**src/rtl/multicycle_controller.sv**
```systemverilog
// Multi-cycle sequencer for the 16-bit datapath: fetch over req/ack, decode once,
// then step EXEC/MEM/WB/PCUPD with one-cycle strobes, bus timeout and halt.
//
// state  | meaning
// FETCH  | imem_req high, waiting for imem_ack (ir_load on ack)
// DECODE | latch decode fields and selects from IR
// EXEC   | ALU settles, iscond for the ALU class
// MEM    | dmem_req high, waiting for dmem_ack
// WB     | isload strobe
// PCUPD  | pc_load strobe, instruction retires
// HALT   | sticky stop, left only by reset

module multicycle_controller #(
    parameter int TIMEOUT = 16,
    parameter int CNT_W   = 16
) (
    input  logic             clk,
    input  logic             rst,
    input  logic [6:0]       IR,
    input  logic             d,
    output logic             imem_req,
    input  logic             imem_ack,
    output logic             dmem_req,
    input  logic             dmem_ack,
    output logic             ir_load,
    output logic [2:0]       fsel,
    output logic [2:0]       muxsel,
    output logic             isload,
    output logic             iscond,
    output logic             memrw,
    output logic             pc_load,
    output logic             halted,
    output logic             bus_err,
    output logic [CNT_W-1:0] instr_count
);

    localparam int WAIT_W = $clog2(TIMEOUT + 1);

    typedef enum logic [2:0] {
        S_FETCH,
        S_DECODE,
        S_EXEC,
        S_MEM,
        S_WB,
        S_PCUPD,
        S_HALT
    } state_t;

    state_t            state;
    logic [1:0]        cls;
    logic [1:0]        mode;
    logic              is_store;
    logic              do_wb;
    logic [1:0]        mux_lo;
    logic [WAIT_W-1:0] wait_cnt;
    logic              wait_done;
    logic              pc_src;

    logic [4:0]        op5;
    logic [2:0]        dec_fsel;
    logic              dec_store;
    logic              dec_wb;
    logic              dec_halt;

    always_comb begin
        op5       = IR[6:2];
        dec_store = (op5 == 5'b00001);
        dec_halt  = (IR == 7'b1111111);
        dec_wb    = !IR[6] && (op5 != 5'b00001) && (op5 != 5'b01010);
        if (op5 == 5'b01000 || IR[1:0] == 2'b10)
            dec_fsel = 3'b010;
        else if (IR == 7'd1)
            dec_fsel = 3'b000;
        else if (IR == 7'd0)
            dec_fsel = 3'b011;
        else if (op5 == 5'b01101)
            dec_fsel = 3'b100;
        else if (op5 == 5'b01100)
            dec_fsel = 3'b101;
        else if (op5 == 5'b01011)
            dec_fsel = 3'b110;
        else if (op5 == 5'b01001 || op5 == 5'b01010)
            dec_fsel = 3'b001;
        else
            dec_fsel = 3'b111;
    end

    // counts consecutive unacknowledged wait cycles; the TIMEOUT-th one trips
    assign wait_done = (wait_cnt == WAIT_W'(TIMEOUT - 1));

    always_ff @(posedge clk or negedge rst) begin
        if (!rst) begin
            state       <= S_FETCH;
            cls         <= 2'b00;
            mode        <= 2'b00;
            is_store    <= 1'b0;
            do_wb       <= 1'b0;
            fsel        <= 3'b000;
            mux_lo      <= 2'b00;
            wait_cnt    <= '0;
            halted      <= 1'b0;
            bus_err     <= 1'b0;
            instr_count <= '0;
        end else begin
            case (state)
                S_FETCH: begin
                    if (imem_ack) begin
                        wait_cnt <= '0;
                        state    <= S_DECODE;
                    end else if (wait_done) begin
                        wait_cnt <= '0;
                        bus_err  <= 1'b1;
                        halted   <= 1'b1;
                        state    <= S_HALT;
                    end else begin
                        wait_cnt <= wait_cnt + WAIT_W'(1);
                    end
                end
                S_DECODE: begin
                    cls      <= IR[6:5];
                    mode     <= IR[1:0];
                    is_store <= dec_store;
                    do_wb    <= dec_wb;
                    fsel     <= dec_fsel;
                    mux_lo   <= {IR[0], (IR[1:0] != 2'b10)};
                    if (dec_halt) begin
                        halted <= 1'b1;
                        state  <= S_HALT;
                    end else begin
                        state  <= S_EXEC;
                    end
                end
                S_EXEC: begin
                    if (is_store || mode == 2'b10)
                        state <= S_MEM;
                    else if (do_wb)
                        state <= S_WB;
                    else
                        state <= S_PCUPD;
                end
                S_MEM: begin
                    if (dmem_ack) begin
                        wait_cnt <= '0;
                        state    <= (mode == 2'b10) ? S_WB : S_PCUPD;
                    end else if (wait_done) begin
                        wait_cnt <= '0;
                        bus_err  <= 1'b1;
                        halted   <= 1'b1;
                        state    <= S_HALT;
                    end else begin
                        wait_cnt <= wait_cnt + WAIT_W'(1);
                    end
                end
                S_WB: begin
                    state <= S_PCUPD;
                end
                S_PCUPD: begin
                    instr_count <= instr_count + CNT_W'(1);
                    state       <= S_FETCH;
                end
                S_HALT: begin
                    state <= S_HALT;
                end
                default: begin
                    state <= S_FETCH;
                end
            endcase
        end
    end

    // the FETCH-state outputs are gated by rst so nothing escapes while held in reset
    assign imem_req = rst && (state == S_FETCH);
    assign ir_load  = rst && (state == S_FETCH) && imem_ack;
    assign dmem_req = (state == S_MEM);
    assign memrw    = (state == S_MEM) && is_store;
    assign iscond   = (state == S_EXEC) && (cls == 2'b01);
    assign isload   = (state == S_WB);
    assign pc_load  = (state == S_PCUPD);
    assign pc_src   = (state == S_PCUPD) && !((cls == 2'b11) || (cls == 2'b10 && d));
    assign muxsel   = {pc_src, mux_lo};

endmodule
```
**config.mk**
```make
export PLATFORM = ihp-sg13g2
export DESIGN_NAME = multicycle_controller
export DESIGN_NICKNAME = d
export VERILOG_FILES = /design/src/rtl/multicycle_controller.sv
export SDC_FILE = /design/constraint.sdc
export NUM_CORES = 1
export LEC_CHECK = 0
export BUFFER_PORTS_ARGS = -buffer_cell sg13g2_buf_2
export CAP_MARGIN = 30
export CORE_MARGIN = 25
export CORE_UTILIZATION = 58
export CTS_CLUSTER_DIAMETER = 100
export DETAILED_ROUTE_END_ITERATION = 16
export PLACE_DENSITY = 0.86
export SLEW_MARGIN = 20
export SYNTH_ARGS = -nofsm -noshare
export SYNTH_HDL_FRONTEND = slang
export SYNTH_SLANG_ARGS = --single-unit
```
**constraint.sdc**
```tcl
create_clock -name clk -period 1.73 [get_ports clk]
set_input_delay 0.0865 -clock clk [delete_from_list [all_inputs] [get_ports clk]]
set_output_delay 0.0865 -clock clk [all_outputs]
set_load 0.02 [all_outputs]
```
==> results of run 1 <==
## final cells by class
class | instances | share of cell area (%)
inverters | 10 | 1.418
flip-flops and latches | 36 | 45.94
clock inverters | 4 | 0.5671
repair buffers | 55 | 12.48
clock buffers | 9 | 3.403
multi-input cells | 135 | 36.20
## power groups by stage
stage / combinational (mW) / clock [mW] / sequential, mW
final: 0.689 / 0.380 / 1.56
after global routing: 0.759 / 0.421 / 1.58
after CTS: 0.695 / 0.387 / 1.56
after detailed placement: 0.689 / 0 / 1.57
after global placement: 0.681 / 0 / 1.57
after floorplan: 0.440 / 0 / 1.59
## cells by family (layout without fill, tap and decap cells)
logic type / after synthesis / count (layout) / synth area share (%)
compound gates: 38 / 38 / 11.08
xor+xnor: 18 / 18 / 7.943
buf+inv: 19 / 78 / 4.137
flops: 36 / 36 / 53.61
mux: 4 / 4 / 2.206
simple gates: 75 / 75 / 21.02
## cell usage in the layout (no fill, tap or decap), drive strengths merged
master | synthesis | routed
a221oi | 1 | 1
nor2 | 9 | 9
a21o | 3 | 3
nand4 | 4 | 4
xnor2 | 11 | 11
o21ai | 17 | 17
nand3 | 7 | 7
nand2b | 5 | 5
nand3b | 7 | 7
inv | 10 | 14
and3 | 3 | 3
nor4 | 2 | 2
or2 | 1 | 1
and2 | 6 | 6
dfrbpq | 36 | 36
nor2b | 4 | 4
nand2 | 18 | 18
xor2 | 7 | 7
a22oi | 2 | 2
or3 | 1 | 1
mux2 | 4 | 4
nor3 | 7 | 7
buf | 9 | 64
and4 | 1 | 1
a21oi | 15 | 15
## registers in the layout (all words and copies together), names as in the netlist
name and cells:
is_store 1, fsel 3, mode 2, mux_lo 1, instr_count 16, halted 1
bus_err 1, wait_cnt 5, state 3, do_wb 1, cls 2
## per-stage QoR
| step | util (%) | power, mW | cell area [sq um] | worst slack, ns |
|---|---|---|---|---|
| after floorplan | - | 2.033 | 3290 | 0.6531 |
| after global placement | 69.00 | 2.247 | 3687 | 0.6211 |
| after detailed placement | 69.00 | 2.260 | 3687 | 0.5700 |
| after CTS | 71.85 | 2.641 | 3839 | 0.5437 |
| after global routing | 71.85 | 2.762 | 3839 | 0.4311 |
| final | 71.85 | 2.626 | 3839 | 0.5515 |
## per-layer routing
layer   vias to the layer above  routed length, um  track usage, %
Metal1                      791                  -               -
Metal2                      668               3118           12.74
Metal3                       19               2602           8.258
Metal4                        0                 98               0
Metal5                        -                  0               0
## final timing paths
path	to	slack [ns]
worst max register to register	cls[1]	0.56
worst min register to register	instr_count[6]	0.29
max in group asynchronous	instr_count[8]	1.13
worst min-delay path	mode[1]	0.09
worst max-delay path	memrw	0.55
min in group clk	mode[0]	0.09
==> results.py, run 1 <==
metrics = {
    "layout": {
        "multi_input_area_sq_um": 1390,
        "regArea_sq_um": 1764,
        "area_growth_syn_to_layout_pct": 16.71,
        "n_antenna_cell": 0,
        "layout.nets": 259,
        "drive_gt1_share_pct": 22.09,
        "instances_no_fill": 249,
        "n_fill_cell": 257,
    },
    "power": {
        "p_per_area_nw_per_um2": 683.9,
        "p_comb_share_pct": 26.2,
        "internal-power_mw": 1.931,
        "p_sw_uw": 694.6,
        "pwr-share-seq_pct": 59.3,
        "ir_drop_uv": 4666,
        "power.leakage_nw": 113.8,
        "power.share.switching_pct": 26.45,
        "p_clk_share_pct": 14.5,
    },
    "flow_run": {
        "cap_violations": 0,
    },
    "critical_path": {
        "timing_worst_setup_path_type": "flop to output port",
        "start_kind": "flop",
        "cp.arrival_ns": 1.09,
        "cp.depth": 5,
        "cpPeakStageDelay_ns": 0.24,
        "rr_startpoint": "state[2]",
        "crit_fanout": 7,
        "rr_worst_depth": 5,
        "critical_path.startpoint": "state[0]",
        "required_ns": 1.64,
        "slowest_stage": "dfrbpq_1",
        "cp_cell_sequence": "buf_1, nand3b_1, inv_1, and2_1, buf_2",
        "crit_family": "buffers and inverters",
        "path_buf_inv": 3,
        "end_kind": "output port",
    },
    "timing": {
        "maxSlewViolCount": 0,
        "post-route-min-period_ns": 1.179,
        "fin_crit_sh_pct": 68.12,
        "drv_fanout": 0,
        "max_freq_mhz": 848.5,
        "slew_headroom_pct": 89.64,
        "hold-worst-slack_ns": 0.08537,
        "finalSetupTns_ns": 0,
        "skew_ns": 0.005361,
        "worstMarginPinSlew_ns": 0.2597,
        "rsz0062_at_grt": "no",
        "setup_viol": 0,
        "finalHoldViolCount": 0,
    },
    "route": {
        "drcViolationCount": 0,
        "routed_wl_um": 5819,
        "first_pass_iters": 4,
        "vias": 1478,
        "wl_per_cell_um": 23.37,
        "dr.first_iter.drc_count": 82,
        "viasPerCell": 5.936,
        "postRouteAntennaNets": 0,
    },
    "floorplanning": {
        "core_sq_um": 5343,
        "floorplan.die.width_um": 125.3,
        "ioPinCount": 43,
        "die_h_um": 125.3,
        "start_util_pct": 61.56,
        "die_area_sq_um": 15700,
        "rows": 19,
        "taps": 0,
    },
    "global_route": {
        "grt_max_degree": 9,
        "antenna_found_initial": 0,
        "grt_remaining_overflow": 0,
        "gr-usage-all-layers_pct": 5.122,
        "grt_pass1_wl_um": 8985,
        "grt_pass1_vias": 1460,
    },
    "placement": {
        "gp_congestion": 0.5243,
        "dpl.hpwl_um": 4660,
        "place_inst": 236,
        "port_buffers": 42,
    },
    "clock_tree": {
        "cts_root_buf": "buf_4",
        "clock_path_buffers": 2,
        "clk_latency_ns": 0.21,
        "htreeDepth": 3,
        "cts_made_buffers": 9,
        "postCtsHoldBufs": 0,
        "cts_tree": "built",
        "cts_setup_buffers": 0,
        "clock_sinks": 36,
        "post_cts_resized": 0,
        "clkTransAtPathRegs_ns": 0.04,
    },
    "synth": {
        "yosys_warnings": 1,
        "synth_top_area_cell": "dfrbpq_1",
        "synth_cell_type_count": 28,
        "synth_seq_area_share_pct": 53.61,
        "syn-num-nets": 202,
        "ys_seq_elements": 36,
        "syn_inst": 190,
        "synth_commonest_cells": "36 x dfrbpq_1, 18 x nand2_1, 17 x o21ai_1, 15 x a21oi_1, 11 x xnor2_1",
        "synth-main-ff-cell": "dfrbpq_1",
        "synth_top_area_share_pct": 53.61,
        "ys_top_cells_by_area": "dfrbpq_1 54%, xnor2_1 4.9%, o21ai_1 4.7%",
        "syn_area_sq_um": 3290,
        "synth_area_per_cell_sq_um": 17.31,
        "yosysMostFrequentCell": "dfrbpq_1",
    },
    "run_status": {
        "status": "finished clean",
    },
    "worst_hold_path": {
        "hold_class": "input pin to asynchronous set/reset pin",
    },
}
Note: power is estimated with default switching activity, not from simulation.
==> inputs of run 2 (changes only) <==
CORE_UTILIZATION = 49   (was 58)
PLACE_DENSITY = 0.77   (was 0.86)
clock period = 1 ns   (was 1.73 ns; I/O delays follow)
==> run 2 against run 1 <==
Effect of this change:
- the flow now finishes with violations (negative setup slack)
- register-to-register slack worse by 0.58 ns
- sequential cell count stayed put
- final cell count is 15% higher
- utilization is 5.0 points lower
- hold slack worse by 0.051 ns
- critical path depth stayed put
- design area is 12% higher
- sequential share of layout area is 4.9 points lower
- via count is 8.3% higher
- total power is 91% higher
- largest cell class unchanged
==> results.py, run 2 (synthesis gave the netlist of run 1 again) <==
metrics = {
    "run_status": {
        "status": "finished, violations left",
        "violations": "negative setup slack",
    },
    "global_route": {
        "use_metal2_pct": 13.65,
        "antenna_found_initial": 0,
        "grt_pass1_wl_um": 10150,
        "use_metal4_pct": 0,
        "grt_remaining_overflow": 0,
        "grt_max_degree": 9,
        "busiest_layer": "Metal2",
        "metal3_usage_pct": 7.928,
        "gr-usage-all-layers_pct": 5.230,
        "grt_pass1_vias": 1617,
    },
    "critical_path": {
        "required_ns": 1.11,
        "rrSetupSlack_ns": -0.02,
        "crit_fanout": 5,
        "start_kind": "flop",
        "cp.arrival_ns": 1.13,
        "timing_worst_setup_path_type": "flop to flop",
        "end_kind": "flop",
    },
    "layout": {
        "layout.nets": 296,
        "top_register": "instr_count",
        "area_growth_syn_to_layout_pct": 30.94,
        "mostFrequentLayoutCells": "45 x buf_2, 37 x buf_1, 33 x dfrbpq_1",
        "design_area_sq_um": 4307,
        "largestRegisters": "instr_count: 16 flops, wait_cnt: 5 flops",
        "drive_gt1_share_pct": 27.27,
        "largest_reg_flops": 16,
        "final_common_cell": "buf_2",
        "n_antenna_cell": 0,
        "post-route-util_pct": 66.89,
    },
    "power": {
        "p_sw_mw": 1.344,
        "power.share.switching_pct": 26.75,
        "power.leakage_nw": 159.7,
        "pwr-share-seq_pct": 53.2,
        "p_clk_share_pct": 13.3,
        "p_per_area_nw_per_um2": 1166,
        "p_comb_share_pct": 33.5,
        "internal-power_mw": 3.680,
        "ir_drop_uv": 4345,
    },
    "floorplanning": {
        "core_sq_um": 6439,
        "die_area_sq_um": 17410,
        "rows": 21,
        "ioPinCount": 43,
        "die_h_um": 131.9,
        "start_util_pct": 51.08,
        "floorplan.die.width_um": 131.9,
        "taps": 0,
    },
    "route": {
        "wl_per_cell_um": 22.97,
        "vias": 1600,
        "first_pass_iters": 4,
        "drcViolationCount": 0,
        "viasPerCell": 5.594,
        "postRouteAntennaNets": 0,
        "dr.first_iter.drc_count": 108,
        "routed_wl_um": 6568,
    },
    "worst_hold_path": {
        "hold_class": "input pin to flop",
    },
    "flow_run": {
        "cap_violations": 0,
    },
    "clock_tree": {
        "clock_sinks": 36,
        "cts_made_buffers": 9,
        "clk_latency_ns": 0.22,
        "clock_path_buffers": 2,
        "postCtsHoldBufs": 0,
        "htreeDepth": 3,
        "cts_root_buf": "buf_4",
        "clkTransAtPathRegs_ns": 0.04,
        "cts_tree": "built",
    },
    "timing": {
        "finalHoldViolCount": 0,
        "rsz0062_at_grt": "yes",
        "skew_ns": 0.003034,
        "post-route-min-period_ns": 1.022,
        "setup_ws_ns": -0.02163,
        "drv_fanout": 0,
        "hold-worst-slack_ns": 0.03401,
        "maxSlewViolCount": 0,
        "fin_crit_sh_pct": 102.2,
        "worstMarginPinSlew_ns": 0.2239,
        "slew_headroom_pct": 91.07,
        "setup_viol": 3,
        "max_freq_mhz": 978.8,
        "finalSetupTns_ns": -0.03503,
    },
    "placement": {
        "postPlaceCellArea_sq_um": 3883,
        "gp_congestion": 0.5158,
        "dpl.hpwl_um": 4947,
        "port_buffers": 42,
    },
}
## run 2: final cells by class
type	instances	area (sq um)
Timing Repair Buffer	92	894.5
Sequential cell	36	1769
Fill cell	326	2132
Clock inverter	4	21.77
Inverter	10	59.88
Clock buffer	9	130.6
Multi-Input combinational cell	135	1432
## run 2: path summary, 6_finish.rpt
path | end | cells after the start | from
min in group asynchronous | instr_count[13] | 1 | rst
hold reg to reg | instr_count[15] | 1 | instr_count[15]
max in group asynchronous | do_wb | 2 | rst
setup reg to reg | instr_count[15] | 5 | state[2]
hold / removal | is_store | 3 | IR[2]
setup / recovery | instr_count[15] | 5 | state[2]
## run 2: routing by layer
metal,routed length (um),vias up,share of wire [%]
Metal5,0,-,0
Metal1,-,872,-
Metal2,3563,698,54
Metal3,2868,30,44
Metal4,137,0,2.1
## run 2: what timing repair did
item                       CTS  global route
setup buffers                6             9
gates resized for setup     12            15
pin swaps                    5             9
setup endpoints to repair    8            25
hold endpoints to repair     0             0
## run 2: per-stage QoR
stage               worst slack, ns  power [mW]  std cells
finish                     -0.02163       5.024        286
global route               -0.08515       5.302        286
CTS                        0.006882       4.875        277
detailed placement        -0.009706       4.077        259
global placement            0.01145       4.033        259
floorplan                  -0.07075       3.516        190
## run 2: power groups by stage
stage | clock network (mW) | logic (mW) | registers, mW
final | 0.670 | 1.68 | 2.67
after global routing | 0.746 | 1.85 | 2.71
after CTS | 0.690 | 1.52 | 2.67
after detailed placement | 0 | 1.40 | 2.67
after global placement | 0 | 1.37 | 2.66
after floorplan | 0 | 0.760 | 2.76
## run 2: worst max-delay path, cell delays in order, from the launching register on
cell	delay, ns
dfrbpq_2	0.22
nand3b_1	0.15
nor2_2	0.11
and3_2	0.20
nand4_1	0.11
xnor2_1	0.11
==> inputs of run 3 (changes only) <==
--- a/constraint.sdc
+++ b/constraint.sdc
@@ -3,2 +3,2 @@
 set_output_delay 0.05 -clock clk [all_outputs]
-set_load 0.02 [all_outputs]
+set_load 0.01 [all_outputs]
==> run 3 against run 2 <==
Effect of this change:
- hold slack gained 0.0082 ns
- global-route usage fell by 0.075 points
- clock power barely moved
- sequential power is essentially flat
- largest cell class unchanged
- the run still ends with negative setup slack unresolved
- maximum frequency decreased by 1.3%
- critical endpoint unchanged
- die area unchanged
- final cell count rose by 2.4%
- total power rose by 0.64%
- sequential share of layout area decreased by 0.76 points
==> results.py, run 3 (synthesis gave the netlist of run 1 again) <==
metrics = {
    "critical_path": {
        "rr_worst_depth": 5,
        "required_ns": 1.10,
        "timing_worst_setup_path_type": "flop to flop",
        "start_kind": "flop",
        "crit_fanout": 4,
        "rrSetupSlack_ns": -0.03,
        "end_kind": "flop",
        "cp.arrival_ns": 1.14,
    },
    "route": {
        "first_pass_iters": 4,
        "viasPerCell": 5.498,
        "wl_per_cell_um": 22.31,
        "dr.first_iter.drc_count": 89,
        "routed_wl_um": 6537,
        "drcViolationCount": 0,
        "postRouteAntennaNets": 0,
        "vias": 1611,
    },
    "placement": {
        "gp_congestion": 0.5115,
        "dp_worst_setup_slack_ns": 0.007153,
        "port_buffers": 42,
        "dpl.hpwl_um": 4759,
    },
    "layout": {
        "multi_input_area_sq_um": 1464,
        "largest_reg_flops": 16,
        "largestRegisters": "instr_count: 16 flops, wait_cnt: 5 flops",
        "drive_gt1_share_pct": 30.72,
        "layout.nets": 303,
        "top_register": "instr_count",
        "regArea_sq_um": 1769,
        "area_growth_syn_to_layout_pct": 33.43,
        "n_antenna_cell": 0,
        "n_fill_cell": 291,
        "final_common_cell": "buf_2",
        "mostFrequentLayoutCells": "52 x buf_2, 39 x buf_1, 33 x dfrbpq_1",
    },
    "flow_run": {
        "cap_violations": 0,
    },
    "timing": {
        "max_freq_mhz": 966.4,
        "maxSlewViolCount": 0,
        "setup_viol": 9,
        "worstMarginPinSlew_ns": 0.2193,
        "drv_fanout": 0,
        "finalHoldViolCount": 0,
        "setup_ws_ns": -0.03477,
        "slew_headroom_pct": 91.25,
        "fin_crit_sh_pct": 103.5,
        "post-route-min-period_ns": 1.035,
        "skew_ns": 0.005191,
        "rsz0062_at_grt": "yes",
    },
    "clock_tree": {
        "clock_path_buffers": 2,
        "cts_made_buffers": 9,
        "cts_tree": "built",
        "htreeDepth": 3,
        "cts_root_buf": "buf_4",
        "clk_latency_ns": 0.22,
        "clock_sinks": 36,
        "clkTransAtPathRegs_ns": 0.04,
    },
    "global_route": {
        "grt_pass1_wl_um": 9943,
        "metal3_usage_pct": 7.685,
        "use_metal2_pct": 13.62,
        "antenna_found_initial": 0,
        "busiest_layer": "Metal2",
        "use_metal4_pct": 0,
        "grt_pass1_vias": 1588,
        "grt_remaining_overflow": 0,
        "gr-usage-all-layers_pct": 5.155,
        "grt_max_degree": 9,
    },
    "power": {
        "ir_drop_uv": 27770,
        "p_total_mw": 5.056,
        "p_per_area_nw_per_um2": 1152,
        "power.leakage_nw": 162.3,
    },
    "floorplanning": {
        "die_h_um": 131.9,
        "die_area_sq_um": 17410,
        "start_util_pct": 51.08,
        "taps": 0,
        "core_sq_um": 6439,
        "rows": 21,
        "ioPinCount": 43,
        "floorplan.die.width_um": 131.9,
    },
    "run_status": {
        "violations": "negative setup slack",
        "status": "finished, violations left",
    },
    "worst_hold_path": {
        "hold_class": "input pin to flop",
        "hold_depth": 3,
    },
}
## run 3: changes by cell type in the layout (fill, tap and decap cells not counted), moves of 2 or more
cell / previous run / this run
buf_2: 45 / 52
buf_8: 8 / 5
nand2_1: 17 / 14
nand2_2: 1 / 4
a21oi_1: 15 / 13
a21oi_2: 0 / 2
buf_1: 37 / 39
nor3_1: 5 / 3
nor3_2: 2 / 4
## run 3: cell type report
type	count	area share [%]
sequential	36	40.31
multi-input combinational	135	33.36
timing repair buffer	99	21.58
clock buffer	9	2.976
inverter	10	1.282
clock inverter	4	0.4961
## run 3: critical path, stage by stage (launching register included)
cell and delay [ns]:
dfrbpq_1 0.18, and4_1 0.19, nor2b_1 0.12, and3_2 0.18, nand4_1 0.12, xnor2_1 0.12
## run 3: through the flow
stage	cell area (sq um)	setup TNS, ns	hold WS [ns]	instances	utilization, %
2_1_floorplan	3291	-0.07337	0.1470	190	-
3_3_place_gp	3874	0	0.2597	260	60.16
3_5_place_dp	3874	0	0.2616	260	60.16
4_1_cts	4251	-0.02358	0.01944	290	66.02
5_1_grt	4389	-1.207	0.02680	293	68.16
6_report	4389	-0.1379	0.04222	293	68.16
## run 3: routing by layer
metal / vias to the layer above / wire length [um]
Metal1: 881 / -
Metal2: 707 / 3712
Metal3: 23 / 2700
Metal4: 0 / 125
Metal5: - / 0
## run 3: repair_timing
item,4_1_cts,5_1_grt
setup endpoints to repair,7,34
setup buffers,19,5
pin swaps,8,10
gates resized for setup,13,25
hold buffers,0,0
endpoints found under the hold margin,0,0
## run 3: final timing paths
kind                                    to             from
max reg2reg                instr_count[15]   instr_count[6]
min reg2reg                instr_count[14]  instr_count[14]
min in group asynchronous         state[1]              rst
max                        instr_count[15]   instr_count[6]
min                                mode[0]            IR[0]
max in group asynchronous   instr_count[0]              rst
## run 3: where the power goes
group / switching, mW / total, mW / internal, mW
sequential: 0.169 / 2.67 / 2.50
combinational: 0.797 / 1.71 / 0.916
clock: 0.332 / 0.673 / 0.341
total: 1.30 / 5.06 / 3.76
